<file path="src/rtl/conv_enc_pkg.sv">
// Shared types and constants for the convolutional-encoder sequencing controller.
// The size flag picks the code-block byte count that is drained from the encoder.
package conv_enc_pkg;

  localparam int unsigned SMALL_BYTES = 132;
  localparam int unsigned LARGE_BYTES = 768;
  localparam int unsigned TIMEOUT_CYC = 2048;
  localparam int unsigned CNT_W       = 12;

  localparam logic [CNT_W-1:0] WDOG_LAST = CNT_W'(TIMEOUT_CYC - 1);

  typedef enum logic [3:0] {
    IDLE      = 4'd0,
    FETCH     = 4'd1,
    LOAD      = 4'd2,
    WAIT_DATA = 4'd3,
    START     = 4'd4,
    ENCODE    = 4'd5,
    DRAIN     = 4'd6,
    DONE      = 4'd7,
    ERR       = 4'd8
  } state_t;

  function automatic logic [CNT_W-1:0] size_to_bytes(input logic size);
    logic [CNT_W-1:0] n;
    if (size) begin
      n = CNT_W'(LARGE_BYTES);
    end else begin
      n = CNT_W'(SMALL_BYTES);
    end
    return n;
  endfunction

endpackage

</file>
<file path="src/rtl/conv_enc_drain_cnt.sv">
// Sub-block drain counters: gates encoder reads with downstream ready, tracks
// issued and returned triples, and flags the final returned triple of the block.
module conv_enc_drain_cnt
  import conv_enc_pkg::*;
(
  input  logic             clk,
  input  logic             reset,
  input  logic             clr,
  input  logic             active,
  input  logic             ds_ready,
  input  logic [CNT_W-1:0] target,
  output logic             rdreq,
  output logic             out_valid,
  output logic             out_last
);

  logic [CNT_W-1:0] iss_cnt_r;
  logic [CNT_W-1:0] ret_cnt_r;
  logic             valid_r;

  // Read request drops in the same cycle ds_ready drops; one triple may still be in flight.
  assign rdreq     = active && ds_ready && (iss_cnt_r < target);
  assign out_valid = valid_r;
  assign out_last  = valid_r && (ret_cnt_r == (target - CNT_W'(1)));

  // Issued/returned counters and the one-cycle encoder read-latency stage
  always_ff @(posedge clk) begin
    if (reset) begin
      iss_cnt_r <= '0;
      ret_cnt_r <= '0;
      valid_r   <= 1'b0;
    end else if (clr) begin
      iss_cnt_r <= '0;
      ret_cnt_r <= '0;
      valid_r   <= 1'b0;
    end else begin
      valid_r <= rdreq;
      if (rdreq) begin
        iss_cnt_r <= iss_cnt_r + CNT_W'(1);
      end
      if (valid_r) begin
        ret_cnt_r <= ret_cnt_r + CNT_W'(1);
      end
    end
  end

endmodule

</file>
<file path="src/rtl/conv_enc_ctrl.sv">
// Sequencing controller for the tail-biting convolutional encoder: fetches block
// metadata, starts the encoder, drains q0/q1/q2 and guards the encode phase with a watchdog.
module conv_enc_ctrl
  import conv_enc_pkg::*;
(
  input  logic        clk,
  input  logic        reset,
  input  logic        meta_empty,
  input  logic        meta_size,
  input  logic [7:0]  meta_tail,
  output logic        meta_rdreq,
  input  logic        blk_empty,
  output logic        enc_blk_ready,
  output logic [7:0]  enc_tail_byte,
  output logic        enc_size,
  input  logic        enc_done,
  output logic        enc_rdreq_subblock,
  input  logic        ds_ready,
  output logic        out_valid,
  output logic        out_last,
  output logic        out_size,
  output logic        busy,
  output logic        err_timeout,
  output logic [15:0] blk_count
);

  state_t           state_r;
  state_t           state_nx_s;
  logic [CNT_W-1:0] wdog_r;
  logic [CNT_W-1:0] target_r;
  logic [7:0]       tail_r;
  logic             size_r;
  logic             meta_rdreq_r;
  logic             blk_ready_r;
  logic             busy_r;
  logic             err_r;
  logic [15:0]      blk_cnt_r;
  logic             last_s;

  conv_enc_drain_cnt u_drain (
    .clk       (clk),
    .reset     (reset),
    .clr       (state_r == LOAD),
    .active    (state_r == DRAIN),
    .ds_ready  (ds_ready),
    .target    (target_r),
    .rdreq     (enc_rdreq_subblock),
    .out_valid (out_valid),
    .out_last  (last_s)
  );

  assign out_last      = last_s;
  assign meta_rdreq    = meta_rdreq_r;
  assign enc_blk_ready = blk_ready_r;
  assign enc_tail_byte = tail_r;
  assign enc_size      = size_r;
  assign out_size      = size_r;
  assign busy          = busy_r;
  assign err_timeout   = err_r;
  assign blk_count     = blk_cnt_r;

  // Next-state decode for the block sequencing FSM
  always_comb begin
    state_nx_s = state_r;
    case (state_r)
      IDLE: begin
        if (!meta_empty) state_nx_s = FETCH;
        else             state_nx_s = IDLE;
      end
      FETCH:     state_nx_s = LOAD;
      LOAD:      state_nx_s = WAIT_DATA;
      WAIT_DATA: begin
        if (!blk_empty) state_nx_s = START;
        else            state_nx_s = WAIT_DATA;
      end
      START:     state_nx_s = ENCODE;
      ENCODE: begin
        // A done arriving on the last watchdog cycle still completes the block.
        if (enc_done)                 state_nx_s = DRAIN;
        else if (wdog_r == WDOG_LAST) state_nx_s = ERR;
        else                          state_nx_s = ENCODE;
      end
      DRAIN: begin
        if (last_s) state_nx_s = DONE;
        else        state_nx_s = DRAIN;
      end
      DONE:      state_nx_s = IDLE;
      ERR:       state_nx_s = ERR;
      default:   state_nx_s = IDLE;
    endcase
  end

  // State register
  always_ff @(posedge clk) begin
    if (reset) state_r <= IDLE;
    else       state_r <= state_nx_s;
  end

  // Encode-phase watchdog, cleared on the start pulse
  always_ff @(posedge clk) begin
    if (reset) begin
      wdog_r <= '0;
    end else if (state_r == START) begin
      wdog_r <= '0;
    end else if (state_r == ENCODE) begin
      wdog_r <= wdog_r + CNT_W'(1);
    end
  end

  // Metadata latch; the FIFO q is valid the cycle after the read request
  always_ff @(posedge clk) begin
    if (reset) begin
      tail_r   <= 8'd0;
      size_r   <= 1'b0;
      target_r <= '0;
    end else if (state_r == LOAD) begin
      tail_r   <= meta_tail;
      size_r   <= meta_size;
      target_r <= size_to_bytes(meta_size);
    end
  end

  // Registered control/status outputs decoded from the upcoming state
  always_ff @(posedge clk) begin
    if (reset) begin
      meta_rdreq_r <= 1'b0;
      blk_ready_r  <= 1'b0;
      busy_r       <= 1'b0;
      err_r        <= 1'b0;
      blk_cnt_r    <= 16'd0;
    end else begin
      meta_rdreq_r <= (state_nx_s == FETCH);
      blk_ready_r  <= (state_nx_s == START);
      busy_r       <= (state_nx_s != IDLE) && (state_nx_s != ERR);
      err_r        <= err_r || (state_nx_s == ERR);
      if (state_r == DONE) begin
        blk_cnt_r <= blk_cnt_r + 16'd1;
      end
    end
  end

endmodule

</file>
<file path="config.mk">
export PLATFORM = ihp-sg13g2
export DESIGN_NAME = conv_enc_ctrl
export DESIGN_NICKNAME = d
export VERILOG_FILES = /design/src/rtl/conv_enc_pkg.sv /design/src/rtl/conv_enc_drain_cnt.sv /design/src/rtl/conv_enc_ctrl.sv
export SDC_FILE = /design/constraint.sdc
export NUM_CORES = 1
export LEC_CHECK = 0
export BUFFER_PORTS_ARGS = -buffer_cell sg13g2_buf_2
export CORE_MARGIN = 22
export CORE_UTILIZATION = 52
export DETAILED_ROUTE_END_ITERATION = 10
export PLACE_DENSITY_LB_ADDON = 0.05
export SYNTH_ARGS = -nofsm -noshare
export SYNTH_HDL_FRONTEND = slang
export SYNTH_SLANG_ARGS = --single-unit
</file>
<file path="constraint.sdc">
create_clock -name clk -period 1.3 [get_ports clk]
set_input_delay 0.065 -clock clk [delete_from_list [all_inputs] [get_ports clk]]
set_output_delay 0.065 -clock clk [all_outputs]
set_load 0.01 [all_outputs]
</file>
==> qor.csv, run 1 <==
metric;value;unit
status;complete, but fails checks;
failing checks;fanout limit;
CP endpoint kind;register;
first-pass GRT wire length;17090;µm
drt wl/cell;18.95;µm
fillcell total;619;
CTS tree;built;
antenna violations before repair;0;
Static Leak;285.0;nW
I/O pin count;48;
vias;2884;
# setup viols final;0;
final WL;10650;µm
most common cell after layout, fill and taps aside;tiehi;
Tapcells;0;
Synth Cell Area;6467;µm²
Skew-Pair Late Insertion Delay;330;ps
#FFs+latches synth;71;
die width;155.5;µm
Max Cap Viol;0;
pin count of the biggest net entering global routing;17;
H-Tree Depth;4;
number of library cell types mapped by synthesis;30;
fin cells;562;
# diodes;0;
area delta synth->final;27.67;%
router iterations before antenna repair;4;
vias in the first global route;2927;
Worst-Margin Slew;325.8;ps
Worst-path clk slew;30;ps
multi-input logic area;2818;µm²
CP max FO;5;
Max Freq;802.0;MHz
hold crit path type;input pin to register;
remaining antenna violation count after routing;0;
most frequent cells in the layout;tiehi, dfrbpq_1, nor2_1;
Num CTS Buffers;17;
Avg Synthesized Cell Area;16.80;µm²
final hold violation count;0;
worst path required time;1510;ps
max-fanout violation count;1;
Final HPWL DP;7977;µm
Inst Count DP;516;
number of port buffers;47;
Final #Nets;570;
GRT Overall Usage;0.06228;
Crit Path Category;register to register;
share of cells above drive strength 1;0.1512;
Rel. slew slack;0.8701;
Die Span Y;155.5;µm
fin crit share;0.9591;
Final Wtd Congestion;0.4961;
starting density of the core;0.5297;
Mapped Cells;385;
root buf cell;buf_4;
Critical Path Source Type;register;
Clock Skews;5.846;ps
via density per instance;5.132;
Max clock buf depth;2;
num rows;29;
Final min period;1247;ps
pwr/cell area;580.3;nW/µm²
RSZ-0062 raised after global routing;true;
Yosys warning total;1;
drt drc;0;
Reg area;3485;µm²
max-slew violation count;0;
worst endpoint data arrival time;1460;ps
Finished Core Util;0.6763;
Peak VDD IR;0.006901;V
Die Area;24180;µm²
Num Clock Sinks;71;
Initial DRC Count;141;
post-synthesis sequential area ratio;0.5379;
Core Area;12210;µm²
final global-route overflow total;0;
[worst paths after layout]
check	startpoint	cells after the start	slack [ps]	endpoint
setup reg to reg	u_drain.iss_cnt_r[3]	5	50	u_drain.iss_cnt_r[8]
hold / removal	enc_done	4	60	state_r[3]
setup / recovery	u_drain.iss_cnt_r[3]	5	50	u_drain.iss_cnt_r[8]
hold reg to reg	u_drain.iss_cnt_r[10]	1	270	u_drain.iss_cnt_r[10]
[routing by layer]
layer	GRT usage	routed length, µm	vias to the layer above
Metal1	-	-	1613
Metal2	0.1578	5791	1231
Metal3	0.09854	4626	40
Metal4	0	230	0
Metal5	0	0	-
[worst max-delay path, cell delays in order (launching register included)]
cell and delay (ps):
dfrbpq_1 230, nor4_2 160, a221oi_1 160, nor4_2 230, nand3_1 200, mux2_1 170
[what timing repair did]
action	4_1_cts	5_1_grt
pin swaps	1	4
resized for setup	2	15
setup endpoints to repair	2	8
setup buffers	1	6
hold buffers	13	0
endpoints found under the hold margin	12	0
[cells in the mapped netlist (all sizes together)]
master	number	area [µm²]
xor2	19	275.8
inv	10	54.43
xnor2	23	333.8
o21ai	9	81.65
a22oi	3	32.55
and3	5	63.50
mux2	2	36.29
and2	14	127.0
nand4	11	119.8
tiehi	1	7.258
a221oi	2	29.03
nand3b	1	12.70
nor4	9	130.6
nand3	18	163.3
nor2b	8	79.83
nand2b	10	90.72
nand2	47	341.1
a21o	6	76.20
nor2	68	493.5
dfrbpq	71	3478
and4	1	14.52
a21oi	20	181.4
buf	15	134.3
nor3	12	108.9
[cells by family (layout without fill, tap and decap cells)]
logic type	after synthesis	in the layout	synth area share
AO/OA/AOI/OAI	40	40	0.06199
other	1	71	0.001122
multiplexers	2	2	0.005612
XOR/XNOR	42	42	0.09428
buffers and inverters	25	132	0.02918
flip-flops	71	71	0.5379
AND/OR/NAND/NOR	204	204	0.2699
[per-stage QoR]
step	area, µm²	worst slack (ps)	hold WS, ps	setup TNS, ps	power (mW)
5_1_grt	8256	-56.69	43.15	-113.1	4.966
6_report	8256	53.17	62.79	0	4.791
3_5_place_dp	7481	72.22	208.2	0	3.243
3_3_place_gp	7481	125.7	202.2	0	3.240
4_1_cts	8145	10.12	46.06	0	4.824
2_1_floorplan	6975	78.72	125.1	0	3.170
[flip-flops by register name, summed over array words and instances, names as in the netlist]
name               flops
blk_count             16
u_drain.iss_cnt_r     12
u_drain.ret_cnt_r     12
wdog_r                12
enc_tail_byte          8
state_r                4
target_r               2
busy                   1
enc_blk_ready          1
err_timeout            1
meta_rdreq             1
u_drain.out_valid      1
[power by group]
part	internal [mW]	switching, mW
sequential	3.00	0.0133
combinational	0.103	0.139
clock	0.946	0.593
total	4.04	0.745
[area by class of cell]
type / instances / area share
Timing Repair Buffer: 96 / 0.1141
Inverter: 10 / 0.006593
Tie cell: 71 / 0.06242
Sequential cell: 71 / 0.4222
Multi-Input combinational cell: 288 / 0.3413
Clock inverter: 9 / 0.005934
Clock buffer: 17 / 0.04747
No activity file was read; power rests on OpenSTA's default activity.
==> inputs of run 2 (changes only) <==
--- a/config.mk
+++ b/config.mk
@@ -6,10 +6,11 @@
 export NUM_CORES = 1
 export LEC_CHECK = 0
 export BUFFER_PORTS_ARGS = -buffer_cell sg13g2_buf_2
-export CORE_MARGIN = 22
+export CORE_MARGIN = 24
 export CORE_UTILIZATION = 52
 export DETAILED_ROUTE_END_ITERATION = 10
 export PLACE_DENSITY_LB_ADDON = 0.05
+export SKIP_LAST_GASP = 1
 export SYNTH_ARGS = -nofsm -noshare
 export SYNTH_HDL_FRONTEND = slang
 export SYNTH_SLANG_ARGS = --single-unit
==> run 2 against run 1 <==
  * The flow still finishes with violations (fanout limit)
  * First-iteration DRC count rose by 2.8%
  * Critical path depth rose by 2
  * Die area rose by 5.2%
  * Sequential share of layout area barely moved
  * Combinational power rose by 2%
  * Critical path type unchanged
  * Setup slack improved by 16 ps
  * Register-to-register slack improved by 20 ps
  * Cell count rose by 1.1%
  * Hold slack got worse by 1.8 ps
==> qor.csv, run 2 (synthesis gave the netlist of run 1 again) <==
metric;value;unit;change
status;complete, but fails checks;;unchanged
failing checks;fanout limit;;unchanged
most frequent CP cell;nor4_2;;unchanged
Final Wtd Congestion;0.5212;;was 0.4961
fin worst setup slack;68.94;ps;was 53.17 ps
GRT busiest layer;Metal2;;unchanged
pre-CTS setup slack;68.00;ps;was 72.22 ps
Tapcells;0;;unchanged
Min Hold Slack;60.97;ps;was 62.79 ps
final hold violation count;0;;unchanged
antenna violations before repair;0;;unchanged
Setup TNS;0;ps;unchanged
# diodes;0;;unchanged
Worst-Margin Slew;360.2;ps;was 325.8 ps
Num CTS Buffers;17;;unchanged
vias in the first global route;2958;;was 2,927
RSZ-0062 raised after global routing;true;;unchanged
fin crit share;0.9470;;was 0.9591
drt wl/cell;19.30;µm;was 18.95 µm
Worst-path clk slew;30;ps;about the same
Max Freq;812.3;MHz;was 802.0 MHz
most common cell after layout, fill and taps aside;tiehi;;unchanged
fin cells;568;;was 562
area delta synth->final;27.95;%;was 27.67%
Die Area;25450;µm²;was 24,180 µm²
Initial DRC Count;145;;was 141
final global-route overflow total;0;;unchanged
worst-path cell chain;nor4_2 > a221oi_1 > buf_1 > nor4_2 > buf_2 > a21o_1 > a21oi_1;;was nor4_2 > a221oi_1 > nor4_2 > nand3_1 > mux2_1
Num Clock Sinks;71;;unchanged
Placed Area;7477;µm²;was 7481 µm²
max-slew violation count;0;;unchanged
Final #Nets;576;;was 570
first-pass GRT wire length;17720;µm;was 17,090 µm
Critical Path Source Type;register;;unchanged
slowest cell on the critical path;dfrbpq_2;;was dfrbpq_1
Final min period;1231;ps;was 1247 ps
Finished Core Util;0.7020;;was 0.6763
CTS tree;built;;unchanged
router iterations before antenna repair;4;;unchanged
final WL;10960;µm;was 10,650 µm
Max Cap Viol;0;;unchanged
CP max stage delay;190;ps;was 230 ps
hold crit path type;input pin to register;;unchanged
num rows;28;;was 29
sum of buffers and inverters on the critical path;2;;was 0
worst endpoint data arrival time;1450;ps;was 1460 ps
number of port buffers;47;;unchanged
Crit Path Category;register to register;;unchanged
share of cells above drive strength 1;0.1479;;was 0.1512
vias;2881;;was 2,884
Metal2 Usage GRT;0.1558;;was 0.1578
max-fanout violation count;1;;unchanged
R2R setup slack;70;ps;was 50 ps
pin count of the biggest net entering global routing;17;;unchanged
H-Tree Depth;4;;unchanged
root buf cell;buf_4;;unchanged
Die Span Y;159.5;µm;was 155.5 µm
Skew-Pair Late Insertion Delay;330;ps;about the same
CP delay by family, top;simple AND/OR/NAND/NOR gates;;unchanged
drt drc;0;;unchanged
Static Leak;257.7;nW;was 285.0 nW
starting density of the core;0.5486;;was 0.5297
pwr/cell area;580.5;nW/µm²;was 580.3 nW/µm²
CP max FO;7;;was 5
most frequent cells in the layout;tiehi, nor2_1, dfrbpq_1;;was tiehi, dfrbpq_1, nor2_1
Inst Count DP;515;;was 516
global-route Metal3 utilization;0.09047;;was 0.09854
worst path required time;1510;ps;about the same
Peak VDD IR;0.009516;V;was 0.006901 V
Design Area, Final;8274;µm²;was 8256 µm²
Clock Skews;3.691;ps;was 5.846 ps
die width;159.5;µm;was 155.5 µm
via density per instance;5.072;;was 5.132
remaining antenna violation count after routing;0;;unchanged
Rel. slew slack;0.8563;;was 0.8701
Core Area;11790;µm²;was 12,210 µm²
# setup viols final;0;;unchanged
Final HPWL DP;7912;µm;was 7977 µm
Max clock buf depth;2;;unchanged
CP endpoint kind;register;;unchanged
max reg flops;16;;unchanged
Final Total Pwr;4.803;mW;was 4.791 mW
grt Metal4 use;0;;unchanged
I/O pin count;48;;unchanged
GRT Overall Usage;0.05973;;was 0.06228
-- run 2: changes by cell type in the layout (fill, tap and decap cells not counted), sizes merged --
cell and delta:
dlygate4sd3 -1, buf +7
-- run 2: worst min-delay path, delay by kind of cell --
family	cells	cell delay (ps)
buf+inv	1	70
compound gates	1	120
simple gates	2	100
-- run 2: where the power goes --
group / total, mW / internal [mW] / switching (mW)
Combinational: 0.246 / 0.103 / 0.144
Clock: 1.55 / 0.947 / 0.601
Sequential: 3.01 / 3.00 / 0.0123
-- run 2: layer usage --
layer / routed length, µm / share of wire
Metal5: 7 / 0.00064
Metal4: 137 / 0.012
Metal3: 4531 / 0.41
Metal2: 6288 / 0.57
-- run 2: final cells by class --
cell class	instances	area, µm²
fill	586	3513
sequential	71	3491
multi-input combinational	288	2803
timing repair buffer	102	968.9
tie	71	515.3
clock buffer	17	391.9
inverter	10	54.43
clock inverter	9	48.99
-- run 2: final timing paths --
check                              from                    end  cells past startpoint
setup / recovery   u_drain.iss_cnt_r[3]   u_drain.iss_cnt_r[4]                      7
hold / removal                 enc_done             state_r[3]                      4
setup reg to reg   u_drain.iss_cnt_r[3]   u_drain.iss_cnt_r[4]                      7
hold reg to reg   u_drain.iss_cnt_r[11]  u_drain.iss_cnt_r[11]                      1
-- run 2: repair_timing --
item,4_1_cts,5_1_grt
pin swaps,2,6
gates resized for setup,4,12
hold buffers,12,0
setup buffers,6,9
setup endpoints to repair,2,10
endpoints found under the hold margin,13,0
==> inputs of run 3 (changes only) <==
==> constraint.sdc (replaced) <==
create_clock -name clk -period 1.3 [get_ports clk]
set_input_delay 0.13 -clock clk [delete_from_list [all_inputs] [get_ports clk]]
set_output_delay 0.13 -clock clk [all_outputs]
set_load 0.01 [all_outputs]
==> run 3 against run 2 <==
  * The run still ends with fanout limit unresolved
  * Combinational power about the same
  * Sequential share of layout area is 0.44 points lower
  * Clock power about the same
  * Routed wire length shrank 0.62%
  * Maximum frequency shrank 5.1%
  * Critical path type is now register to output port
  * Highest routed layer is now Metal4
  * Sequential cell count is the same
  * First-iteration DRC count grew 15%
  * Largest cell class unchanged
==> qor.csv, run 3 (synthesis gave the netlist of run 1 again) <==
metric;value;unit;change
antenna violations before repair;0;;unchanged
Skew-Pair Late Insertion Delay;330;ps;about the same
drt wl/cell;19.02;µm;was 19.30 µm
Worst-path clk slew;30;ps;about the same
Clock Skews;2.719;ps;was 3.691 ps
Max Cap Viol;0;;unchanged
Final Total Pwr;4.803;mW;about the same
most frequent cells in the layout;tiehi, nor2_1, dfrbpq_1;;unchanged
Clock Power Share;0.322;;about the same
root buf cell;buf_4;;unchanged
pwr/cell area;574.3;nW/µm²;was 580.5 nW/µm²
Final min period;1298;ps;was 1231 ps
Comb power frac;0.052;;was 0.051
remaining antenna violation count after routing;0;;unchanged
Min Hold Slack;22.68;ps;was 60.97 ps
P_int;4.050;mW;was 4.046 mW
fillcell total;569;;was 586
worst endpoint data arrival time;1170;ps;was 1450 ps
num rows;28;;unchanged
failing checks;fanout limit;;unchanged
fin crit share;0.9982;;was 0.9470
slowest cell on the critical path;dfrbpq_2;;unchanged
R2R cell count;6;;was 7
starting density of the core;0.5486;;unchanged
Max Freq;770.6;MHz;was 812.3 MHz
vias in the first global route;3051;;was 2,958
CTS tree;built;;unchanged
Final HPWL DP;8003;µm;was 7912 µm
pin count of the biggest net entering global routing;17;;unchanged
fin cells;573;;was 568
max-slew violation count;0;;unchanged
final hold violation count;0;;unchanged
Rel. slew slack;0.8893;;was 0.8563
net load switching power;0.7528;mW;was 0.7568 mW
switching share of power;0.1567;;was 0.1576
Finished Core Util;0.7097;;was 0.7020
Worst-Margin Slew;277.6;ps;was 360.2 ps
router iterations before antenna repair;4;;unchanged
max-fanout violation count;1;;unchanged
Hold Path Cell Cnt;3;;was 4
drt drc;0;;unchanged
Tapcells;0;;unchanged
Max clock buf depth;2;;unchanged
fraction of power consumed by sequential logic;0.627;;was 0.626
GRT Overall Usage;0.06069;;was 0.05973
Crit Path Category;register to output port;;was register to register
final WL;10900;µm;was 10,960 µm
H-Tree Depth;4;;unchanged
Peak VDD IR;0.007136;V;was 0.009516 V
max reg flops;16;;unchanged
Static Leak;256.9;nW;was 257.7 nW
final global-route overflow total;0;;unchanged
worst-path cell chain;buf_8 > nor2_2 > a21oi_1 > o21ai_1 > nand3_1 > nor2_1 > buf_2;;was nor4_2 > a221oi_1 > buf_1 > nor4_2 > buf_2 > a21o_1 > a21oi_1
first-pass GRT wire length;18150;µm;was 17,720 µm
CP endpoint kind;output port;;was register
Die Area;25450;µm²;unchanged
die width;159.5;µm;unchanged
Num CTS Buffers;17;;unchanged
CP max FO;7;;unchanged
Inst Count DP;516;;was 515
RSZ-0062 raised after global routing;true;;unchanged
Initial DRC Count;167;;was 145
I/O pin count;48;;unchanged
Core Area;11790;µm²;unchanged
Final Wtd Congestion;0.5215;;was 0.5212
Final #Nets;581;;was 576
via density per instance;5.105;;was 5.072
Num Clock Sinks;71;;unchanged
# diodes;0;;unchanged
Critical Path Source Type;register;;unchanged
share of cells above drive strength 1;0.1675;;was 0.1479
most common cell after layout, fill and taps aside;tiehi;;unchanged
area delta synth->final;29.35;%;was 27.95%
number of port buffers;47;;unchanged
vias;2925;;was 2,881
status;complete, but fails checks;;unchanged
# setup viols final;0;;unchanged
hold crit path type;input pin to register;;unchanged
Die Span Y;159.5;µm;unchanged
CP max stage delay;200;ps;was 190 ps
worst path required time;1170;ps;was 1510 ps
==> run 3: metrics by stage <==
| stage | setup TNS [ps] | setup slack [ps] | area, µm² |
|---|---|---|---|
| after global routing | -172.0 | -106.4 | 8364 |
| after CTS | 0 | 0.1597 | 8223 |
| final | 0 | 2.296 | 8364 |
| after floorplan | 0 | 78.72 | 6975 |
| after global placement | 0 | 126.9 | 7499 |
| after detailed placement | 0 | 62.42 | 7499 |
==> run 3: final timing paths <==
path	startpoint	to	slack, ps
setup / recovery	target_r[8]	out_last	2
hold / removal	blk_empty	enc_blk_ready	20
setup reg to reg	state_r[2]	u_drain.iss_cnt_r[4]	110
hold reg to reg	u_drain.iss_cnt_r[10]	u_drain.iss_cnt_r[10]	270
==> run 3: what timing repair did <==
item | 4_1_cts | 5_1_grt
hold endpoints to repair | 13 | 0
setup buffers | 9 | 13
pin swaps | 4 | 10
endpoints found under the setup margin | 2 | 13
resized for setup | 7 | 16
hold buffers | 11 | 0
==> run 3: power groups by stage <==
| stage | clock [mW] | combinational (mW) | sequential (mW) |
|---|---|---|---|
| 4_1_cts | 1.58 | 0.242 | 3.01 |
| 3_3_place_gp | 0 | 0.207 | 3.04 |
| 5_1_grt | 1.69 | 0.280 | 3.01 |
| 6_report | 1.55 | 0.248 | 3.01 |
| 3_5_place_dp | 0 | 0.208 | 3.04 |
| 2_1_floorplan | 0 | 0.130 | 3.04 |
==> run 3: routing by layer <==
metal | wire, µm | track usage | vias up | share of wire
Metal1 | - | - | 1638 | -
Metal5 | 0 | 0 | - | 0
Metal4 | 287 | 0 | 0 | 0.026
Metal3 | 4475 | 0.09249 | 55 | 0.41
Metal2 | 6133 | 0.1576 | 1232 | 0.56
==> run 3: layout make-up <==
type / count / area [µm²] / area share
clock buffer: 17 / 391.9 / 0.04685
clock inverter: 9 / 48.99 / 0.005857
inverter: 10 / 54.43 / 0.006508
multi-input combinational: 288 / 2840 / 0.3395
sequential: 71 / 3493 / 0.4176
tie: 71 / 515.3 / 0.06161
timing repair buffer: 107 / 1022 / 0.1221
==> run 3: worst max-delay path: cells and delay by family, from the launching register on <==
kind,cells,cell delay (ps)
buffers and inverters,2,190
and+or+nand+nor,3,250
DFF,1,200
AOI/OAI and AO/OA,2,200
